`src/rtl/vga_timing_gen_if.sv`:
```
// Raster timing bundle from vga_timing_gen to the video generators and the VGA pins.
// There is no handshake: every signal is valid on every pixel clock and cannot be stalled.
interface vga_timing_gen_if;
  logic [9:0] o_HCount;
  logic [9:0] o_VCount;
  logic       o_HBlank;
  logic       o_VBlank;
  logic       o_HSync;
  logic       o_VSync;
  logic       o_HReset;
  logic       o_FrameEnd;

  modport master (
    output o_HCount, o_VCount, o_HBlank, o_VBlank,
           o_HSync, o_VSync, o_HReset, o_FrameEnd
  );

  modport slave (
    input  o_HCount, o_VCount, o_HBlank, o_VBlank,
           o_HSync, o_VSync, o_HReset, o_FrameEnd
  );
endinterface

```
`src/rtl/vga_timing_gen.sv`:
```
// Free-running VGA raster counters with registered sync, blank and strobe flags.
// Flags are decoded from the next-state counts, so they line up with the counts on the same cycle.
module vga_timing_gen #(
  parameter int p_H_VISIBLE = 640,
  parameter int p_H_FRONT   = 16,
  parameter int p_H_SYNC    = 96,
  parameter int p_H_BACK    = 48,
  parameter int p_V_VISIBLE = 480,
  parameter int p_V_FRONT   = 10,
  parameter int p_V_SYNC    = 2,
  parameter int p_V_BACK    = 33,
  parameter int p_SYNC_POL  = 0
) (
  input  logic             i_Clk,
  input  logic             i_Rst_n,
  vga_timing_gen_if.master timing_o
);

  localparam int H_TOTAL = p_H_VISIBLE + p_H_FRONT + p_H_SYNC + p_H_BACK;
  localparam int V_TOTAL = p_V_VISIBLE + p_V_FRONT + p_V_SYNC + p_V_BACK;

  localparam logic [9:0] H_LAST     = 10'(H_TOTAL - 1);
  localparam logic [9:0] V_LAST     = 10'(V_TOTAL - 1);
  localparam logic [9:0] H_VIS      = 10'(p_H_VISIBLE);
  localparam logic [9:0] V_VIS      = 10'(p_V_VISIBLE);
  localparam logic [9:0] HS_START   = 10'(p_H_VISIBLE + p_H_FRONT);
  localparam logic [9:0] HS_END     = 10'(p_H_VISIBLE + p_H_FRONT + p_H_SYNC - 1);
  localparam logic [9:0] VS_START   = 10'(p_V_VISIBLE + p_V_FRONT);
  localparam logic [9:0] VS_END     = 10'(p_V_VISIBLE + p_V_FRONT + p_V_SYNC - 1);
  localparam logic       SYNC_ACT   = 1'(p_SYNC_POL);

  logic [9:0] hcount_q, hcount_d;
  logic [9:0] vcount_q, vcount_d;
  logic       hblank_q, hblank_d;
  logic       vblank_q, vblank_d;
  logic       hsync_q, hsync_d;
  logic       vsync_q, vsync_d;
  logic       hreset_q, hreset_d;
  logic       frame_end_q, frame_end_d;

  always_comb begin
    hcount_d    = hcount_q;
    vcount_d    = vcount_q;
    hblank_d    = 1'b0;
    vblank_d    = 1'b0;
    hsync_d     = ~SYNC_ACT;
    vsync_d     = ~SYNC_ACT;
    hreset_d    = 1'b0;
    frame_end_d = 1'b0;

    if (hcount_q == H_LAST) begin
      hcount_d = '0;
      vcount_d = (vcount_q == V_LAST) ? '0 : vcount_q + 10'd1;
    end else begin
      hcount_d = hcount_q + 10'd1;
    end

    // Decode the values the counters are about to take so flags and counts register together.
    hblank_d    = (hcount_d >= H_VIS);
    vblank_d    = (vcount_d >= V_VIS);
    hsync_d     = (hcount_d >= HS_START && hcount_d <= HS_END) ? SYNC_ACT : ~SYNC_ACT;
    vsync_d     = (vcount_d >= VS_START && vcount_d <= VS_END) ? SYNC_ACT : ~SYNC_ACT;
    hreset_d    = (hcount_d == H_LAST);
    frame_end_d = (hcount_d == H_LAST) && (vcount_d == V_LAST);
  end

  always_ff @(posedge i_Clk or negedge i_Rst_n) begin
    if (!i_Rst_n) begin
      hcount_q    <= '0;
      vcount_q    <= '0;
      hblank_q    <= 1'b0;
      vblank_q    <= 1'b0;
      hsync_q     <= ~SYNC_ACT;
      vsync_q     <= ~SYNC_ACT;
      hreset_q    <= 1'b0;
      frame_end_q <= 1'b0;
    end else begin
      hcount_q    <= hcount_d;
      vcount_q    <= vcount_d;
      hblank_q    <= hblank_d;
      vblank_q    <= vblank_d;
      hsync_q     <= hsync_d;
      vsync_q     <= vsync_d;
      hreset_q    <= hreset_d;
      frame_end_q <= frame_end_d;
    end
  end

  assign timing_o.o_HCount   = hcount_q;
  assign timing_o.o_VCount   = vcount_q;
  assign timing_o.o_HBlank   = hblank_q;
  assign timing_o.o_VBlank   = vblank_q;
  assign timing_o.o_HSync    = hsync_q;
  assign timing_o.o_VSync    = vsync_q;
  assign timing_o.o_HReset   = hreset_q;
  assign timing_o.o_FrameEnd = frame_end_q;

endmodule

```
`src/flat_wrapper.sv`:
```
// flat-port wrapper written by rule: the top's interface ports become plain ports
module vga_timing_gen_flat 
#(
  parameter int p_H_VISIBLE = 640,
  parameter int p_H_FRONT   = 16,
  parameter int p_H_SYNC    = 96,
  parameter int p_H_BACK    = 48,
  parameter int p_V_VISIBLE = 480,
  parameter int p_V_FRONT   = 10,
  parameter int p_V_SYNC    = 2,
  parameter int p_V_BACK    = 33,
  parameter int p_SYNC_POL  = 0
)
  (i_Clk, i_Rst_n, timing_o_o_HCount, timing_o_o_VCount, timing_o_o_HBlank, timing_o_o_VBlank, timing_o_o_HSync, timing_o_o_VSync, timing_o_o_HReset, timing_o_o_FrameEnd);
  vga_timing_gen_if timing_o_i ();
  input  logic i_Clk;
  input  logic i_Rst_n;
  output wire logic [$bits(timing_o_i.o_HCount)-1:0] timing_o_o_HCount;
  output wire logic [$bits(timing_o_i.o_VCount)-1:0] timing_o_o_VCount;
  output wire logic [$bits(timing_o_i.o_HBlank)-1:0] timing_o_o_HBlank;
  output wire logic [$bits(timing_o_i.o_VBlank)-1:0] timing_o_o_VBlank;
  output wire logic [$bits(timing_o_i.o_HSync)-1:0] timing_o_o_HSync;
  output wire logic [$bits(timing_o_i.o_VSync)-1:0] timing_o_o_VSync;
  output wire logic [$bits(timing_o_i.o_HReset)-1:0] timing_o_o_HReset;
  output wire logic [$bits(timing_o_i.o_FrameEnd)-1:0] timing_o_o_FrameEnd;
  assign timing_o_o_HCount = timing_o_i.o_HCount;
  assign timing_o_o_VCount = timing_o_i.o_VCount;
  assign timing_o_o_HBlank = timing_o_i.o_HBlank;
  assign timing_o_o_VBlank = timing_o_i.o_VBlank;
  assign timing_o_o_HSync = timing_o_i.o_HSync;
  assign timing_o_o_VSync = timing_o_i.o_VSync;
  assign timing_o_o_HReset = timing_o_i.o_HReset;
  assign timing_o_o_FrameEnd = timing_o_i.o_FrameEnd;
  vga_timing_gen #(.p_H_VISIBLE(p_H_VISIBLE), .p_H_FRONT(p_H_FRONT), .p_H_SYNC(p_H_SYNC), .p_H_BACK(p_H_BACK), .p_V_VISIBLE(p_V_VISIBLE), .p_V_FRONT(p_V_FRONT), .p_V_SYNC(p_V_SYNC), .p_V_BACK(p_V_BACK), .p_SYNC_POL(p_SYNC_POL)) u_core (.i_Clk(i_Clk), .i_Rst_n(i_Rst_n), .timing_o(timing_o_i));
endmodule
```
`config.mk`:
```
export PLATFORM = asap7
export DESIGN_NAME = vga_timing_gen_flat
export DESIGN_NICKNAME = d
export VERILOG_FILES = /design/src/rtl/vga_timing_gen_if.sv /design/src/rtl/vga_timing_gen.sv /design/src/flat_wrapper.sv
export SDC_FILE = /design/constraint.sdc
export NUM_CORES = 1
export LEC_CHECK = 0
export BUFFER_PORTS_ARGS = -buffer_cell BUFx4_ASAP7_75t_R
export CAP_MARGIN = 30
export CORE_UTILIZATION = 56
export CORNER = BC
export DETAILED_ROUTE_END_ITERATION = 8
export PLACE_DENSITY = 0.78
export REMOVE_ABC_BUFFERS = 1
export SLEW_MARGIN = 20
export SYNTH_ARGS = -nofsm -noshare
export SYNTH_HDL_FRONTEND = slang
export SYNTH_SLANG_ARGS = --single-unit
```
`constraint.sdc`:
```
# times in ps, capacitances in fF
create_clock -name i_Clk -period 300 [get_ports i_Clk]
set_input_delay 60 -clock i_Clk [delete_from_list [all_inputs] [get_ports i_Clk]]
set_output_delay 60 -clock i_Clk [all_outputs]
set_load 5 [all_outputs]
```
# Yosys cells after proc, flatten, opt, wreduce, memory -nomap -nowiden
# Cells that the tools add are included.
# totals
ff_bits	26
in_bits	2
output_inout_bits	26
# op_classes
n_addsub	2
order_cmp	6
n_eq_ne	4
mux	5
n_reduce_logical	3
# op_table
cell	n
equality test 10 bit, second input constant	4
2-to-1 mux 10 bit	3
adder 10 x 1 -> 10 bit, second input constant	2
greater-or-equal comparator 10 bit, second input constant	2
greater-or-equal comparator 10 x 9 -> 1 bit, second input constant	2
<= comparator 10 bit, second input constant	1
<= comparator 10 x 9 -> 1 bit, second input constant	1
logical AND 1 bit	3
2-to-1 mux 1 bit	2

# Depth between registers and ports, before layout
# Gate-level depths: netlist (run 1).
# logic_depth
ltp_word	6
ltp_mapped	8
depth_no_buf	6

# Worst setup path after synthesis (run 1)
# Ideal clock, no wire load.
# synth_path
path_kind	register -> register
start	reg u_core.vcount_q[1], in the netlist u_core.timing_o.o_VCount[1]
end	reg u_core.vsync_q, in the netlist u_core.timing_o.o_VSync
arrival_ps	253.3
required_ps	294.3
path_slack_ps	41.0
stages_incl_launch_ff	8
path_buffers	1
cell_sequence	DFFASRHQNx1 OR5x1 OR5x2 OR3x1 OA211x2 BUFx6f OR4x1 AO221x2
# synth_between
elab_chain_len	6
word_cells_on_any_way	8
# synth_lines
element	line	text
start: declaration	vga_timing_gen.sv:33	logic [9:0] vcount_q, vcount_d;
start signal: assignment	vga_timing_gen.sv:79	vcount_q <= vcount_d;
adder 10 x 1 -> 10 bit / equality test 10 bit (equally long branches)	vga_timing_gen.sv:53	vcount_d = (vcount_q == V_LAST) ? '0 : vcount_q + 10'd1;
2-to-1 mux 10 bit (*)	vga_timing_gen.sv:53	
2-to-1 mux 10 bit (*)	vga_timing_gen.sv:51	if (hcount_q == H_LAST) begin
named net u_core.vcount_d[9]	vga_timing_gen.sv:33	
greater-or-equal comparator 10 x 9 -> 1 bit / <= comparator 10 x 9 -> 1 bit (equally long branches)	vga_timing_gen.sv:62	vsync_d = (vcount_d >= VS_START && vcount_d <= VS_END) ? SYNC_ACT : ~SYNC_ACT;
logical AND 1 bit (*)	vga_timing_gen.sv:62	
2-to-1 mux 1 bit (*)	vga_timing_gen.sv:62	
named net u_core.vsync_d	vga_timing_gen.sv:37	logic vsync_q, vsync_d;
end signal: assignment	vga_timing_gen.sv:74	vsync_q <= ~SYNC_ACT;
end signal: assignment	vga_timing_gen.sv:83	vsync_q <= vsync_d;
end: declaration	vga_timing_gen.sv:37	
# Mark *: on every way through the listed nets, which the timed path passes. The rest lies on a longest branch.

# Worst setup path in the final report (run 1)
# layout_path
start	reg u_core.vcount_q[1], in the netlist u_core.timing_o.o_VCount[1]
end	reg u_core.vsync_q, in the netlist u_core.timing_o.o_VSync
# layout_between
elab_chain_len	6
word_cells_on_any_way	8
# layout_lines
element	line
adder 10 x 1 -> 10 bit / equality test 10 bit (equally long branches)	vga_timing_gen.sv:53
2-to-1 mux 10 bit	vga_timing_gen.sv:53
2-to-1 mux 10 bit (*)	vga_timing_gen.sv:51
greater-or-equal comparator 10 x 9 -> 1 bit / <= comparator 10 x 9 -> 1 bit (equally long branches)	vga_timing_gen.sv:62
logical AND 1 bit (*)	vga_timing_gen.sv:62
2-to-1 mux 1 bit (*)	vga_timing_gen.sv:62
named net u_core.vsync_d	vga_timing_gen.sv:37
# Marked as above.

==> results of run 1 <==
==> layout by cell type (no fill, tap or decap), types with 4 or more instances in the layout <==
| cell type | synthesis | layout |
|---|---|---|
| OAI21x1_ASAP7_75t_R | 5 | 5 |
| NOR2x1_ASAP7_75t_R | 4 | 4 |
| OR3x1_ASAP7_75t_R | 11 | 11 |
| INVx1_ASAP7_75t_R | 34 | 34 |
| AND2x2_ASAP7_75t_R | 4 | 4 |
| XNOR2x2_ASAP7_75t_R | 8 | 8 |
| NAND2x1_ASAP7_75t_R | 7 | 7 |
| AND3x1_ASAP7_75t_R | 10 | 10 |
| DFFASRHQNx1_ASAP7_75t_R | 26 | 26 |
| BUFx4_ASAP7_75t_R | 0 | 27 |
| AO21x1_ASAP7_75t_R | 8 | 8 |
| OR2x2_ASAP7_75t_R | 4 | 4 |
| TIEHIx1_ASAP7_75t_R | 1 | 26 |
| OA21x2_ASAP7_75t_R | 4 | 4 |
==> logic make-up after synthesis <==
family / Yosys count / share of synthesized area
xor gates and xnor gates: 9 / 0.0668
other: 1 / 0.00202
AOI/OAI and AO/OA: 27 / 0.138
buffers and inverters: 40 / 0.0958
and+or+nand+nor: 54 / 0.242
DFF: 26 / 0.456
==> critical path, delay by kind of cell (launching register included) <==
kind / cells / cell delay [ps]
simple gates: 4 / 144
flops: 1 / 64
compound gates: 2 / 55
==> worst paths after layout <==
| path | cells past startpoint | to | slack [ps] | startpoint |
|---|---|---|---|---|
| worst max-delay path | 6 | u_core.timing_o.o_VSync$_DFF_PN1_ | 37 | u_core.timing_o.o_VCount[1]$_DFF_PN0_ |
| worst min-delay path | 1 | u_core.timing_o.o_VCount[9]$_DFF_PN0_ | 26 | i_Rst_n |
| max in group asynchronous | 1 | u_core.timing_o.o_HSync$_DFF_PN1_ | 244 | i_Rst_n |
| worst min register to register | 0 | u_core.timing_o.o_HCount[0]$_DFF_PN0_ | 44 | u_core.timing_o.o_HCount[0]$_DFF_PN0_ |
| worst max register to register | 6 | u_core.timing_o.o_VSync$_DFF_PN1_ | 37 | u_core.timing_o.o_VCount[1]$_DFF_PN0_ |
| min in group i_Clk | 0 | u_core.timing_o.o_HCount[0]$_DFF_PN0_ | 44 | u_core.timing_o.o_HCount[0]$_DFF_PN0_ |
==> power groups by stage <==
stage / Sequential, µW / Combinational (µW) / Clock (µW)
finish: 78.1 / 5.99 / 66.6
global route: 78.2 / 6.51 / 70.6
CTS: 78.1 / 5.87 / 67.3
detailed placement: 80.8 / 5.87 / 0
global placement: 80.8 / 5.86 / 0
floorplan: 80.8 / 2.93 / 0
==> sequential cells by signal, indices dropped and copies added, names as in the netlist <==
name,count
u_core.timing_o.o_FrameEnd,1
u_core.timing_o.o_HBlank,1
u_core.timing_o.o_HCount,10
u_core.timing_o.o_HReset,1
u_core.timing_o.o_HSync,1
u_core.timing_o.o_VBlank,1
u_core.timing_o.o_VCount,10
u_core.timing_o.o_VSync,1
==> layout make-up <==
| type | instances | share of cell area |
|---|---|---|
| sequential | 26 | 0.369 |
| multi-input combinational | 90 | 0.361 |
| timing repair buffer | 29 | 0.110 |
| inverter | 34 | 0.0556 |
| tap | 44 | 0.0480 |
| tie | 26 | 0.0425 |
| clock buffer | 4 | 0.0147 |
==> routing by layer <==
metal,up-vias,track usage,wire length [µm]
M1,594,-,-
M2,803,0.171,147
M3,88,0.133,177
M4,17,0.0197,31
M5,0,0.0232,14
M6,0,0,0
M7,-,0,0
==> through the flow <==
step | hold WS, ps | instances | total power, µW | utilization
finish | 25.7 | 253 | 151 | 0.731
global route | 24.9 | 253 | 155 | 0.731
CTS | 27.1 | 253 | 151 | 0.731
detailed placement | 47.6 | 249 | 86.6 | 0.720
global placement | 44.7 | 249 | 86.6 | 0.720
floorplan | 34.2 | 176 | 83.7 | -
==> results.txt, run 1 <==
* Result of the run: finished, final reports clean
- Crit-path cells: OR5x1 > OR5x2 > OR3x1 > OA211x2 > OR4x1 > AO221x2
- Setup violators final: 0
- Of the post-synthesis cell area, the dominant cell type holds 0.456.
- The number of antenna diodes in the final layout is 0.
- The count of buffers added on input and output ports is 27.
- Number of max-capacitance violations reported: 0
- Summed over all cells, the static leakage comes to 0.0150 µW.
* Final ANT Viol Nets: 0
- The first TritonRoute pass finished after 3 iterations.
- Total area of sequential cells: 9.86 µm²
* Mapped Area: 21.6 µm²
- The internal portion of the total power is 107 µW.
- Clock tree synthesis found a total of 26 sinks.
- The share of total power dissipated in the clock network is 0.442.
- Critical path data arrival time: 300 ps
- Sequential cell area fraction in the yosys report: 0.456
- In the final design database the tool counted 212 nets.
- Switching power summed over all nets: 43.4 µW
- After clock tree synthesis, the clock-pin slew on the worst setup and hold paths is 30 ps.
- Ranking of synthesized cells by area: DFFASRHQNx1_ASAP7_75t_R 46%, INVx1_ASAP7_75t_R 6.9%, XNOR2x2_ASAP7_75t_R 5.9%
* Syn Inst Count: 157
- DIE WIDTH: 8.21 µm
- Using the TritonRoute via totals, the vias-per-cell ratio works out to 5.94.
- Before CTS, the worst setup slack after placement is 40.3 ps.
- In the routed design, unresolved DRC markers number 0.
* Starting utilization of the core area: 0.591
* Via count of the first global-routing pass: 1418
* Critical path data required time: 337 ps
- Area of all placed cells without fillers: 26.7 µm²
* Wire per inst: 1.46 µm
- Post-CTS setup-driven buffer insertion count: 0
- Clock insertion delay at the later pin of the skew report: 37 ps
- Number of buffers on the longest clock path: 2
* Largest vdd supply drop: 2460 µV
* Cell at the slowest stage of the critical path: DFFASRHQNx1_ASAP7_75t_R
- At the pin with the least slew margin, the transition time is 51.4 ps.
- Crit path capture type: flop
- In this run, post-CTS repair resized a total of 0 instances.
- Of all flip-flops after synthesis, the portion carrying an async set or reset was 1.00.
- Maximum clock frequency: 3800 MHz
* Mean instance size in the synthesized netlist: 0.138 µm²
- 28 I/O pins were placed.
* Part of the total power dissipated in sequential elements: 0.518
- Compared with the post-synthesis result, the final layout area differs by 23.7%.
- By instance count, the leading cell after synthesis is INVx1_ASAP7_75t_R.
- Once detailed placement completed, the half-perimeter wirelength came to 294 µm.
- Post-route minimum period: 263 ps
* Wire length of the first global-routing pass: 628 µm
- Hold repair after CTS inserted 0 buffers.
- Final worst clock skew: 3.26 ps
* CTS Root Buffer Type: BUFx2_ASAP7_75t_R
- Worst-path maximum fanout: 7
- Filler cells: 194
* Yosys top cell by area: DFFASRHQNx1_ASAP7_75t_R
- Final period utilization: 0.877
- Min-delay worst type: input port to async pin
* Type of the worst setup path: flop to flop
- Standard-cell rows: 22
- Power spread over the standard cell area amounts to 5640 nW/µm².
* Total count of hold-check failures in the final report: 0
- The share of total power dissipated in combinational logic is 0.040.
* Number of unique standard cell types used by synthesis: 32
* Maximum cell stage delay along the critical path: 64 ps
* Primary FF master, synth: DFFASRHQNx1_ASAP7_75t_R
* Placed standard-cell area: 26.3 µm²
* Placeable Area: 36.6 µm²
- Aggregate global routing overflow: 0
* Total negative slack: 0 ps
- The final layout contains routed wiring with a total length of 370 µm.
* Switching share of total power: 0.288
* Height of the die: 8.21 µm
- The floorplan step defined a die boundary enclosing 67.5 µm².
- RSZ-0062 raised after global routing: false
- Share of post-route cells with drive strength above 1: 0.292
* Largest net degree at the start of global routing: 27
- Clock tree from TritonCTS: built
* Area occupied by multi-input gates: 9.65 µm²
- Number of max-slew violations in the final report: 0
* Number of vias after detailed routing: 1502
- Global routing usage summed across all routing layers: 0.0705
- Number of DRC markers in iteration 0: 29
- The commonest cells after synthesis are 34 x INVx1_ASAP7_75t_R, 26 x DFFASRHQNx1_ASAP7_75t_R, 11 x OR3x1_ASAP7_75t_R, 10 x AND3x1_ASAP7_75t_R.
* Number of warnings reported in the yosys synthesis log: 1
- Total clock buffers created by CTS: 3
- CTS built an H-tree with a depth of 1.
* Normalized max-slew margin: 0.839
- The worst path meets setup with 36.8 ps of slack.
- Critical path launch point type: flop
- Final weighted congestion in routability-driven placement: 0.501
* Number of synthesized register bits: 26
(Power assumes the default switching activity.)
==> run 2: changes to the inputs <==
--- a/config.mk
+++ b/config.mk
@@ -7,10 +7,10 @@
 export LEC_CHECK = 0
 export BUFFER_PORTS_ARGS = -buffer_cell BUFx4_ASAP7_75t_R
 export CAP_MARGIN = 30
-export CORE_UTILIZATION = 56
+export CORE_UTILIZATION = 40
 export CORNER = BC
 export DETAILED_ROUTE_END_ITERATION = 8
-export PLACE_DENSITY = 0.78
+export PLACE_DENSITY = 0.59
 export REMOVE_ABC_BUFFERS = 1
 export SLEW_MARGIN = 20
 export SYNTH_ARGS = -nofsm -noshare
==> results.txt, run 2 (synthesis gave the netlist of run 1 again) <==
* Number of vias after detailed routing: 1607 (was 1502)
* Vias per cell: 6.13 (was 5.94)
* Floorplan die area: 87.5 µm² (was 67.5 µm²)
- The height of the die is 9.35 µm (was 8.21 µm).
* Worst setup path start: u_core.timing_o.o_VCount[1]$_DFF_PN0_ (unchanged)
- The floorplan die width came to 9.35 µm (was 8.21 µm).
* Total clock buffers created by CTS: 3 (unchanged)
- Normalized max-slew margin: 0.831 (was 0.839)
* Final ANT Viol Nets: 0 (unchanged)
* Part of the total power dissipated in sequential elements: 0.512 (was 0.518)
* Result of the run: finished, final reports clean (unchanged)
- The share of the cycle needed by the critical path after routing was 0.871 (was 0.877).
- Largest net degree at the start of global routing: 27 (unchanged)
* Maximum clock frequency: 3830 MHz (was 3800 MHz)
- Post-detail-place hpwl: 325 µm (was 294 µm)
- The iteration-0 DRC count of the detailed router is 26 (was 29).
- The number of global-route vias before repair came to 1467 (was 1418).
- Global routing usage summed across all routing layers: 0.0607 (was 0.0705)
- Standard-cell rows: 26 (was 22)
- Post-route minimum period: 261 ps (was 263 ps)
- # DRC: 0 (unchanged)
- The element type at the critical path end is a flop (unchanged).
* Number of max-slew violations in the final report: 0 (unchanged)
- The number of gates resized after cts is 0 (unchanged).
* M3 wire len: 208 µm (was 177 µm)
- RSZ-0062 raised after global routing: false (unchanged)
- Crit path capture: u_core.timing_o.o_VSync$_DFF_PN1_ (unchanged)
- Routed M2 length: 145 µm (was 147 µm)
- The class of the tightest hold or removal check is input port to async pin (unchanged).
* Routed WL: 416 µm (was 370 µm)
* Top Ports: 28 (unchanged)
- Part of the total power dissipated in the clock network: 0.448 (was 0.442)
* Transition time of the tightest slew-check pin: 54.0 ps (was 51.4 ps)
* Most Used Layer, Global Route: M3 (was M2)
- Clock tree from TritonCTS: built (unchanged)
- The count of nets after finishing was 213 (was 212).
- The number of buffers inserted by port buffering was 27 (unchanged).
- Cell Pwr Density: 5640 nW/µm² (about the same)
- The layout overhead on the synthesized area came to 25.2% (was 23.7%).
- Final weighted congestion in routability-driven placement: 0.544 (was 0.501)
* Leading cell types in the layout, fill and taps excluded: 34 x INVx1_ASAP7_75t_R, 27 x BUFx4_ASAP7_75t_R, 26 x DFFASRHQNx1_ASAP7_75t_R, 26 x TIEHIx1_ASAP7_75t_R, 11 x OR3x1_ASAP7_75t_R (unchanged)
- The initial core utilization came to 0.423 (was 0.591).
- The worst-skew pair later-pin latency came to 38 ps (was 37 ps).
* Wire per inst: 1.59 µm (was 1.46 µm)
* Largest vdd supply drop: 1610 µV (was 2460 µV)
- The count of antenna diodes in the layout came to 0 (unchanged).
* Total power consumption of the routed design: 153 µW (was 151 µW)
- Worst-path maximum fanout: 7 (unchanged)
- The nature of the critical path startpoint was a flop (unchanged).
- Critical path data required time: 337 ps (about the same)
- The clock root buffer is BUFx2_ASAP7_75t_R (unchanged).
- Total negative slack: 0 ps (unchanged)
- The category of the most critical setup path is flop to flop (unchanged).
- Clock-pin slew on the worst setup and hold paths: 33 ps (was 30 ps)
- The leakage power of the design is 0.0152 µW (was 0.0150 µW).
* Number of max-capacitance violations reported: 0 (unchanged)
- Register-to-register setup slack: 39 ps (was 37 ps)
* Share of post-route cells with drive strength above 1: 0.295 (was 0.292)
* Switching power summed over all nets: 45.3 µW (was 43.4 µW)
- The depth of the worst register-to-register path was 6 (unchanged).
- The switching fraction of total power is 0.297 (was 0.288).
* WL M4: 45 µm (was 31 µm)
- M4 demand-to-capacity share in global routing: 0.0244 (was 0.0197)
- Placeable Area: 51.2 µm² (was 36.6 µm²)
* M2 track demand over resource: 0.123 (was 0.171)
- The worst path arrival time came to 298 ps (was 300 ps).
* GR M3 Demand/Resource: 0.123 (was 0.133)
- The number of hold violations in the final report is 0 (unchanged).
- Capture instance of the worst register-to-register path: u_core.timing_o.o_VSync$_DFF_PN1_ (unchanged)
- Power Internal: 107 µW (about the same)
- Number of buffers on the longest clock path: 2 (unchanged)
* CTS hold repair buffers: 0 (unchanged)
* Drt pass-1 iters: 4 (was 3)
* Post-CTS setup-driven buffer insertion count: 0 (unchanged)
- Setup violators final: 0 (unchanged)
- The count of filler cells inserted in the layout is 297 (was 194).
- Share of total power in combinational logic: 0.040 (about the same)
- The startpoint of the lowest-slack register-to-register path is u_core.timing_o.o_VCount[1]$_DFF_PN0_ (unchanged).
* CTS H-tree depth: 1 (unchanged)
- The clock tree skew after final layout came to 4.11 ps (was 3.26 ps).
- The leading cell type in the layout, fill and taps excluded was INVx1_ASAP7_75t_R (unchanged).
- The residual overflow from global routing is 0 (unchanged).
- The number of sinks handled by clock tree synthesis was 26 (unchanged).
- The global-route wire length before repair came to 672 µm (was 628 µm).
## run 2: per-stage QoR
stage / worst slack, ps / area (µm²) / instances / hold WS (ps) / utilization
4_1_cts: 39.1 / 27.1 / 262 / 26.6 / 0.529
6_report: 38.6 / 27.1 / 262 / 25.8 / 0.529
3_5_place_dp: 42.6 / 26.7 / 258 / 46.5 / 0.521
3_3_place_gp: 44.7 / 26.7 / 258 / 44.9 / 0.521
5_1_grt: 34.1 / 27.1 / 262 / 24.3 / 0.529
2_1_floorplan: 28.8 / 22.1 / 176 / 34.2 / -
## run 2: worst min-delay path by stage
stage                                           from  slack (ps)                               endpoint  cells past startpoint
4_1_cts                                      i_Rst_n          27  u_core.timing_o.o_VCount[0]$_DFF_PN0_                      1
6_report                                     i_Rst_n          26  u_core.timing_o.o_VCount[9]$_DFF_PN0_                      1
5_1_grt                                      i_Rst_n          24  u_core.timing_o.o_VCount[0]$_DFF_PN0_                      1
2_1_floorplan                                i_Rst_n          34      u_core.timing_o.o_HSync$_DFF_PN1_                      0
3_3_place_gp   u_core.timing_o.o_HCount[0]$_DFF_PN0_          45  u_core.timing_o.o_HCount[0]$_DFF_PN0_                      0
3_5_place_dp   u_core.timing_o.o_HCount[0]$_DFF_PN0_          47  u_core.timing_o.o_HCount[0]$_DFF_PN0_                      0
## run 2: area by class of cell
| type | instances | area, µm² | share of cell area |
|---|---|---|---|
| tie cells | 26 | 1.14 | 0.0420 |
| multi-input cells | 90 | 9.65 | 0.357 |
| clock buffers | 4 | 0.394 | 0.0145 |
| flip-flops and latches | 26 | 9.86 | 0.364 |
| inverters | 34 | 1.49 | 0.0550 |
| repair buffers | 30 | 3.02 | 0.112 |
| well taps | 52 | 1.52 | 0.0560 |
## run 2: worst max-delay path: stages (launching register included)
cell and delay (ps):
DFFASRHQNx1_ASAP7_75t_R 63, OR5x1_ASAP7_75t_R 44, OR5x2_ASAP7_75t_R 49, OR3x1_ASAP7_75t_R 22, OA211x2_ASAP7_75t_R 31, OR4x1_ASAP7_75t_R 27, AO221x2_ASAP7_75t_R 23
## run 2: power by group through the flow
stage                     clock network [µW]  registers (µW)  logic, µW
after floorplan                            0            80.8       2.93
after global placement                     0            80.8       5.98
after detailed placement                   0            80.8       6.04
after CTS                               69.3            78.2       6.04
after global routing                    73.5            78.2       6.62
final                                   68.4            78.2       6.09
## run 2: per-layer routing
layer  part of all wire  vias to the layer above
M1                    -                      596
M2                 0.35                      865
M3                 0.50                      121
M4                 0.11                       25
M5                0.038                        0
M6                    0                        0
M7                    0                        -
==> run 3: changes to the inputs <==
--- a/config.mk
+++ b/config.mk
@@ -7,10 +7,11 @@
 export LEC_CHECK = 0
 export BUFFER_PORTS_ARGS = -buffer_cell BUFx4_ASAP7_75t_R
 export CAP_MARGIN = 30
-export CORE_UTILIZATION = 40
+export CORE_ASPECT_RATIO = 0.5
+export CORE_UTILIZATION = 56
 export CORNER = BC
 export DETAILED_ROUTE_END_ITERATION = 8
-export PLACE_DENSITY = 0.59
+export PLACE_DENSITY = 0.78
 export REMOVE_ABC_BUFFERS = 1
 export SLEW_MARGIN = 20
 export SYNTH_ARGS = -nofsm -noshare
==> results.txt, run 3 (synthesis gave the netlist of run 1 again) <==
- Crit path capture type: flop (unchanged)
- The class of the tightest hold or removal check is input port to async pin (unchanged).
- The largest net degree at the start of global routing was 27 (unchanged).
- The number of vias per cell after detailed routing was 6.39 (was 6.13).
- The area occupied by registers is 9.86 µm² (unchanged).
* Count of clock tree sinks: 26 (unchanged)
- The total chip power is 152 µW (was 153 µW).
* Number of max-slew violations in the final report: 0 (unchanged)
- RSZ-0062 raised after global routing: false (unchanged)
- Normalized max-slew margin: 0.836 (was 0.831)
* Drt pass-1 iters: 2 (was 4)
- The average detailed-routed wire length per instance is 1.54 µm (was 1.59 µm).
- The total power density per cell area came to 5760 nW/µm² (was 5640 nW/µm²).
- The post-detailed-route count of antenna-violating nets came to 0 (unchanged).
- The layout overhead on the synthesized area is 21.8% (was 25.2%).
* Cells on worst reg2reg path: 7 (was 6)
- Standard-cell rows: 15 (was 26)
- Number of vias after detailed routing: 1528 (was 1607)
* CTS Root Buffer Type: BUFx2_ASAP7_75t_R (unchanged)
- Share of post-route cells with drive strength above 1: 0.292 (was 0.295)
- The worst path required time is 325 ps (was 337 ps).
* Wire length of the first global-routing pass: 597 µm (was 672 µm)
* Post-CTS Resized: 0 (unchanged)
* Global routing usage summed across all routing layers: 0.0665 (was 0.0607)
* Leading cell types in the layout, fill and taps excluded: 34 x INVx1_ASAP7_75t_R, 27 x BUFx4_ASAP7_75t_R, 26 x DFFASRHQNx1_ASAP7_75t_R, 26 x TIEHIx1_ASAP7_75t_R, 11 x OR3x1_ASAP7_75t_R (unchanged)
- The leading cell type in the layout, fill and taps excluded was INVx1_ASAP7_75t_R (unchanged).
- Top Ports: 28 (unchanged)
- Final worst clock skew: 3.63 ps (was 4.11 ps)
- The routability congestion estimate came to 0.565 (was 0.544).
- The sum of buffers and inverters on the critical path is 2 (was 0).
- NumNets Final: 212 (was 213)
- The wire length the detailed router placed on M2 was 146 µm (was 145 µm).
* M3 wire len: 175 µm (was 208 µm)
- The number of max-cap violations was 0 (unchanged).
- The number of hold violations in the final report is 0 (unchanged).
* Worst-path maximum fanout: 10 (was 7)
* Maximum clock frequency: 3790 MHz (was 3830 MHz)
- The worst path arrival time was 288 ps (was 298 ps).
- The share of the cycle needed by the critical path after routing is 0.879 (was 0.871).
- Post-route minimum period: 264 ps (was 261 ps)
- Aggregate global routing overflow: 0 (unchanged)
- The clock transition at the registers of the reported paths is 31 ps (was 33 ps).
- The wire length on M4 was 36 µm (was 45 µm).
- The number of global-route vias before repair came to 1358 (was 1467).
* Filler cells: 203 (was 297)
- Setup violators final: 0 (unchanged)
* Fraction of the core area covered by cells at the end of the flow: 0.743 (was 0.529)
* Area occupied by multi-input gates: 9.65 µm² (unchanged)
- The cell type of the slowest stage on the worst timing path was DFFASRHQNx1_ASAP7_75t_R (unchanged).
- Number of DRC markers in iteration 0: 29 (was 26)
- The clock tree from TritonCTS was built (unchanged).
* Maximum cell stage delay along the critical path: 59 ps (was 63 ps)
- Starting utilization of the core area: 0.610 (was 0.423)
- Static Leak: 0.0150 µW (was 0.0152 µW)
- The cell total after placement came to 235 (was 258).
- The setup TNS is 0 ps (unchanged).
- The count of antenna diodes in the layout was 0 (unchanged).
- Type of the worst setup path: flop to flop (unchanged)
- Largest vdd supply drop: 2790 µV (was 1610 µV)
* Post-CTS setup-driven buffer insertion count: 0 (unchanged)
* Critical path depth: 7 (was 6)
- Crit-path cells: OR5x1 > BUFx3 > OR3x1 > INVx1 > OA211x2 > AND3x1 > AND5x1 (was OR5x1 > OR5x2 > OR3x1 > OA211x2 > OR4x1 > AO221x2)
- The quantity of hold-fixing buffers added after cts came to 0 (unchanged).
- Final standard cell count with taps included and fillers excluded: 239 (was 262)
* CTS H-tree depth: 1 (unchanged)
* Placeable Area: 35.4 µm² (was 51.2 µm²)
- Number of buffers on the longest clock path: 2 (unchanged)
- Crit-path leading delay family: simple AND/OR/NAND/NOR gates (unchanged)
* Clock insertion delay at the later pin of the skew report: 37 ps (was 38 ps)
* Total clock buffers created by CTS: 3 (unchanged)
- Critical path launch point type: flop (unchanged)
- The floorplan die width was 10.8 µm (was 9.35 µm).
* Routed WL: 368 µm (was 416 µm)
- # DRC: 0 (unchanged)
* Transition time of the tightest slew-check pin: 52.6 ps (was 54.0 ps)
* Floorplan die area: 69.0 µm² (was 87.5 µm²)
* Post-detail-place hpwl: 295 µm (was 325 µm)
* Number of buffer cells added on primary ports: 27 (unchanged)
- Result of the run: finished, final reports clean (unchanged)
* Height of the die: 6.39 µm (was 9.35 µm)
[run 3: cell types whose count changed in the layout (fill, tap and decap cells not counted), sizes merged]
cell  previous run  this run
BUF             34        33
[run 3: power breakdown]
| group | switching, µW | internal [µW] | leakage, µW |
|---|---|---|---|
| sequential | 0 | 78.1 | 0.00275 |
| combinational | 5.56 | 0.434 | 0.0120 |
| clock | 38.9 | 28.8 | 0.000283 |
| total | 44.4 | 107 | 0.0150 |
[run 3: cell type report]
cell class / count / share of cell area
Tie cell: 26 / 0.0432
Inverter: 34 / 0.0565
Clock buffer: 4 / 0.0150
Multi-Input combinational cell: 90 / 0.367
Timing Repair Buffer: 29 / 0.111
Tap cell: 30 / 0.0332
Sequential cell: 26 / 0.374
[run 3: worst reg2reg max path: cells and delay by family, from the launching register on]
kind | cells | stage delay, ps
simple gates | 4 | 128
flops | 1 | 59
compound gates | 1 | 24
buf+inv | 2 | 41
[run 3: path summary, 6_finish.rpt]
kind                                                               to                                  start  slack [ps]
worst max register to register   u_core.timing_o.o_FrameEnd$_DFF_PN0_  u_core.timing_o.o_HCount[0]$_DFF_PN0_          36
worst min register to register  u_core.timing_o.o_HCount[0]$_DFF_PN0_  u_core.timing_o.o_HCount[0]$_DFF_PN0_          44
min in group i_Clk              u_core.timing_o.o_HCount[0]$_DFF_PN0_  u_core.timing_o.o_HCount[0]$_DFF_PN0_          44
max in group asynchronous           u_core.timing_o.o_VSync$_DFF_PN1_                                i_Rst_n         242
worst min-delay path            u_core.timing_o.o_HCount[7]$_DFF_PN0_                                i_Rst_n          24
worst max-delay path             u_core.timing_o.o_FrameEnd$_DFF_PN0_  u_core.timing_o.o_HCount[0]$_DFF_PN0_          36
[run 3: metal layers]
layer  global-route usage  part of all wire
M7                      0                 0
M6                      0                 0
M5                 0.0143             0.024
M4                 0.0284             0.098
M3                  0.125              0.48
M2                  0.160              0.40
[run 3: metrics by stage]
stage	area, µm²	setup slack (ps)	hold WS [ps]
floorplan	22.1	28.8	34.2
global placement	25.9	44.5	45.1
detailed placement	25.9	42.9	46.3
CTS	26.3	38.2	26.3
global route	26.3	32.7	23.6
finish	26.3	36.4	24.2
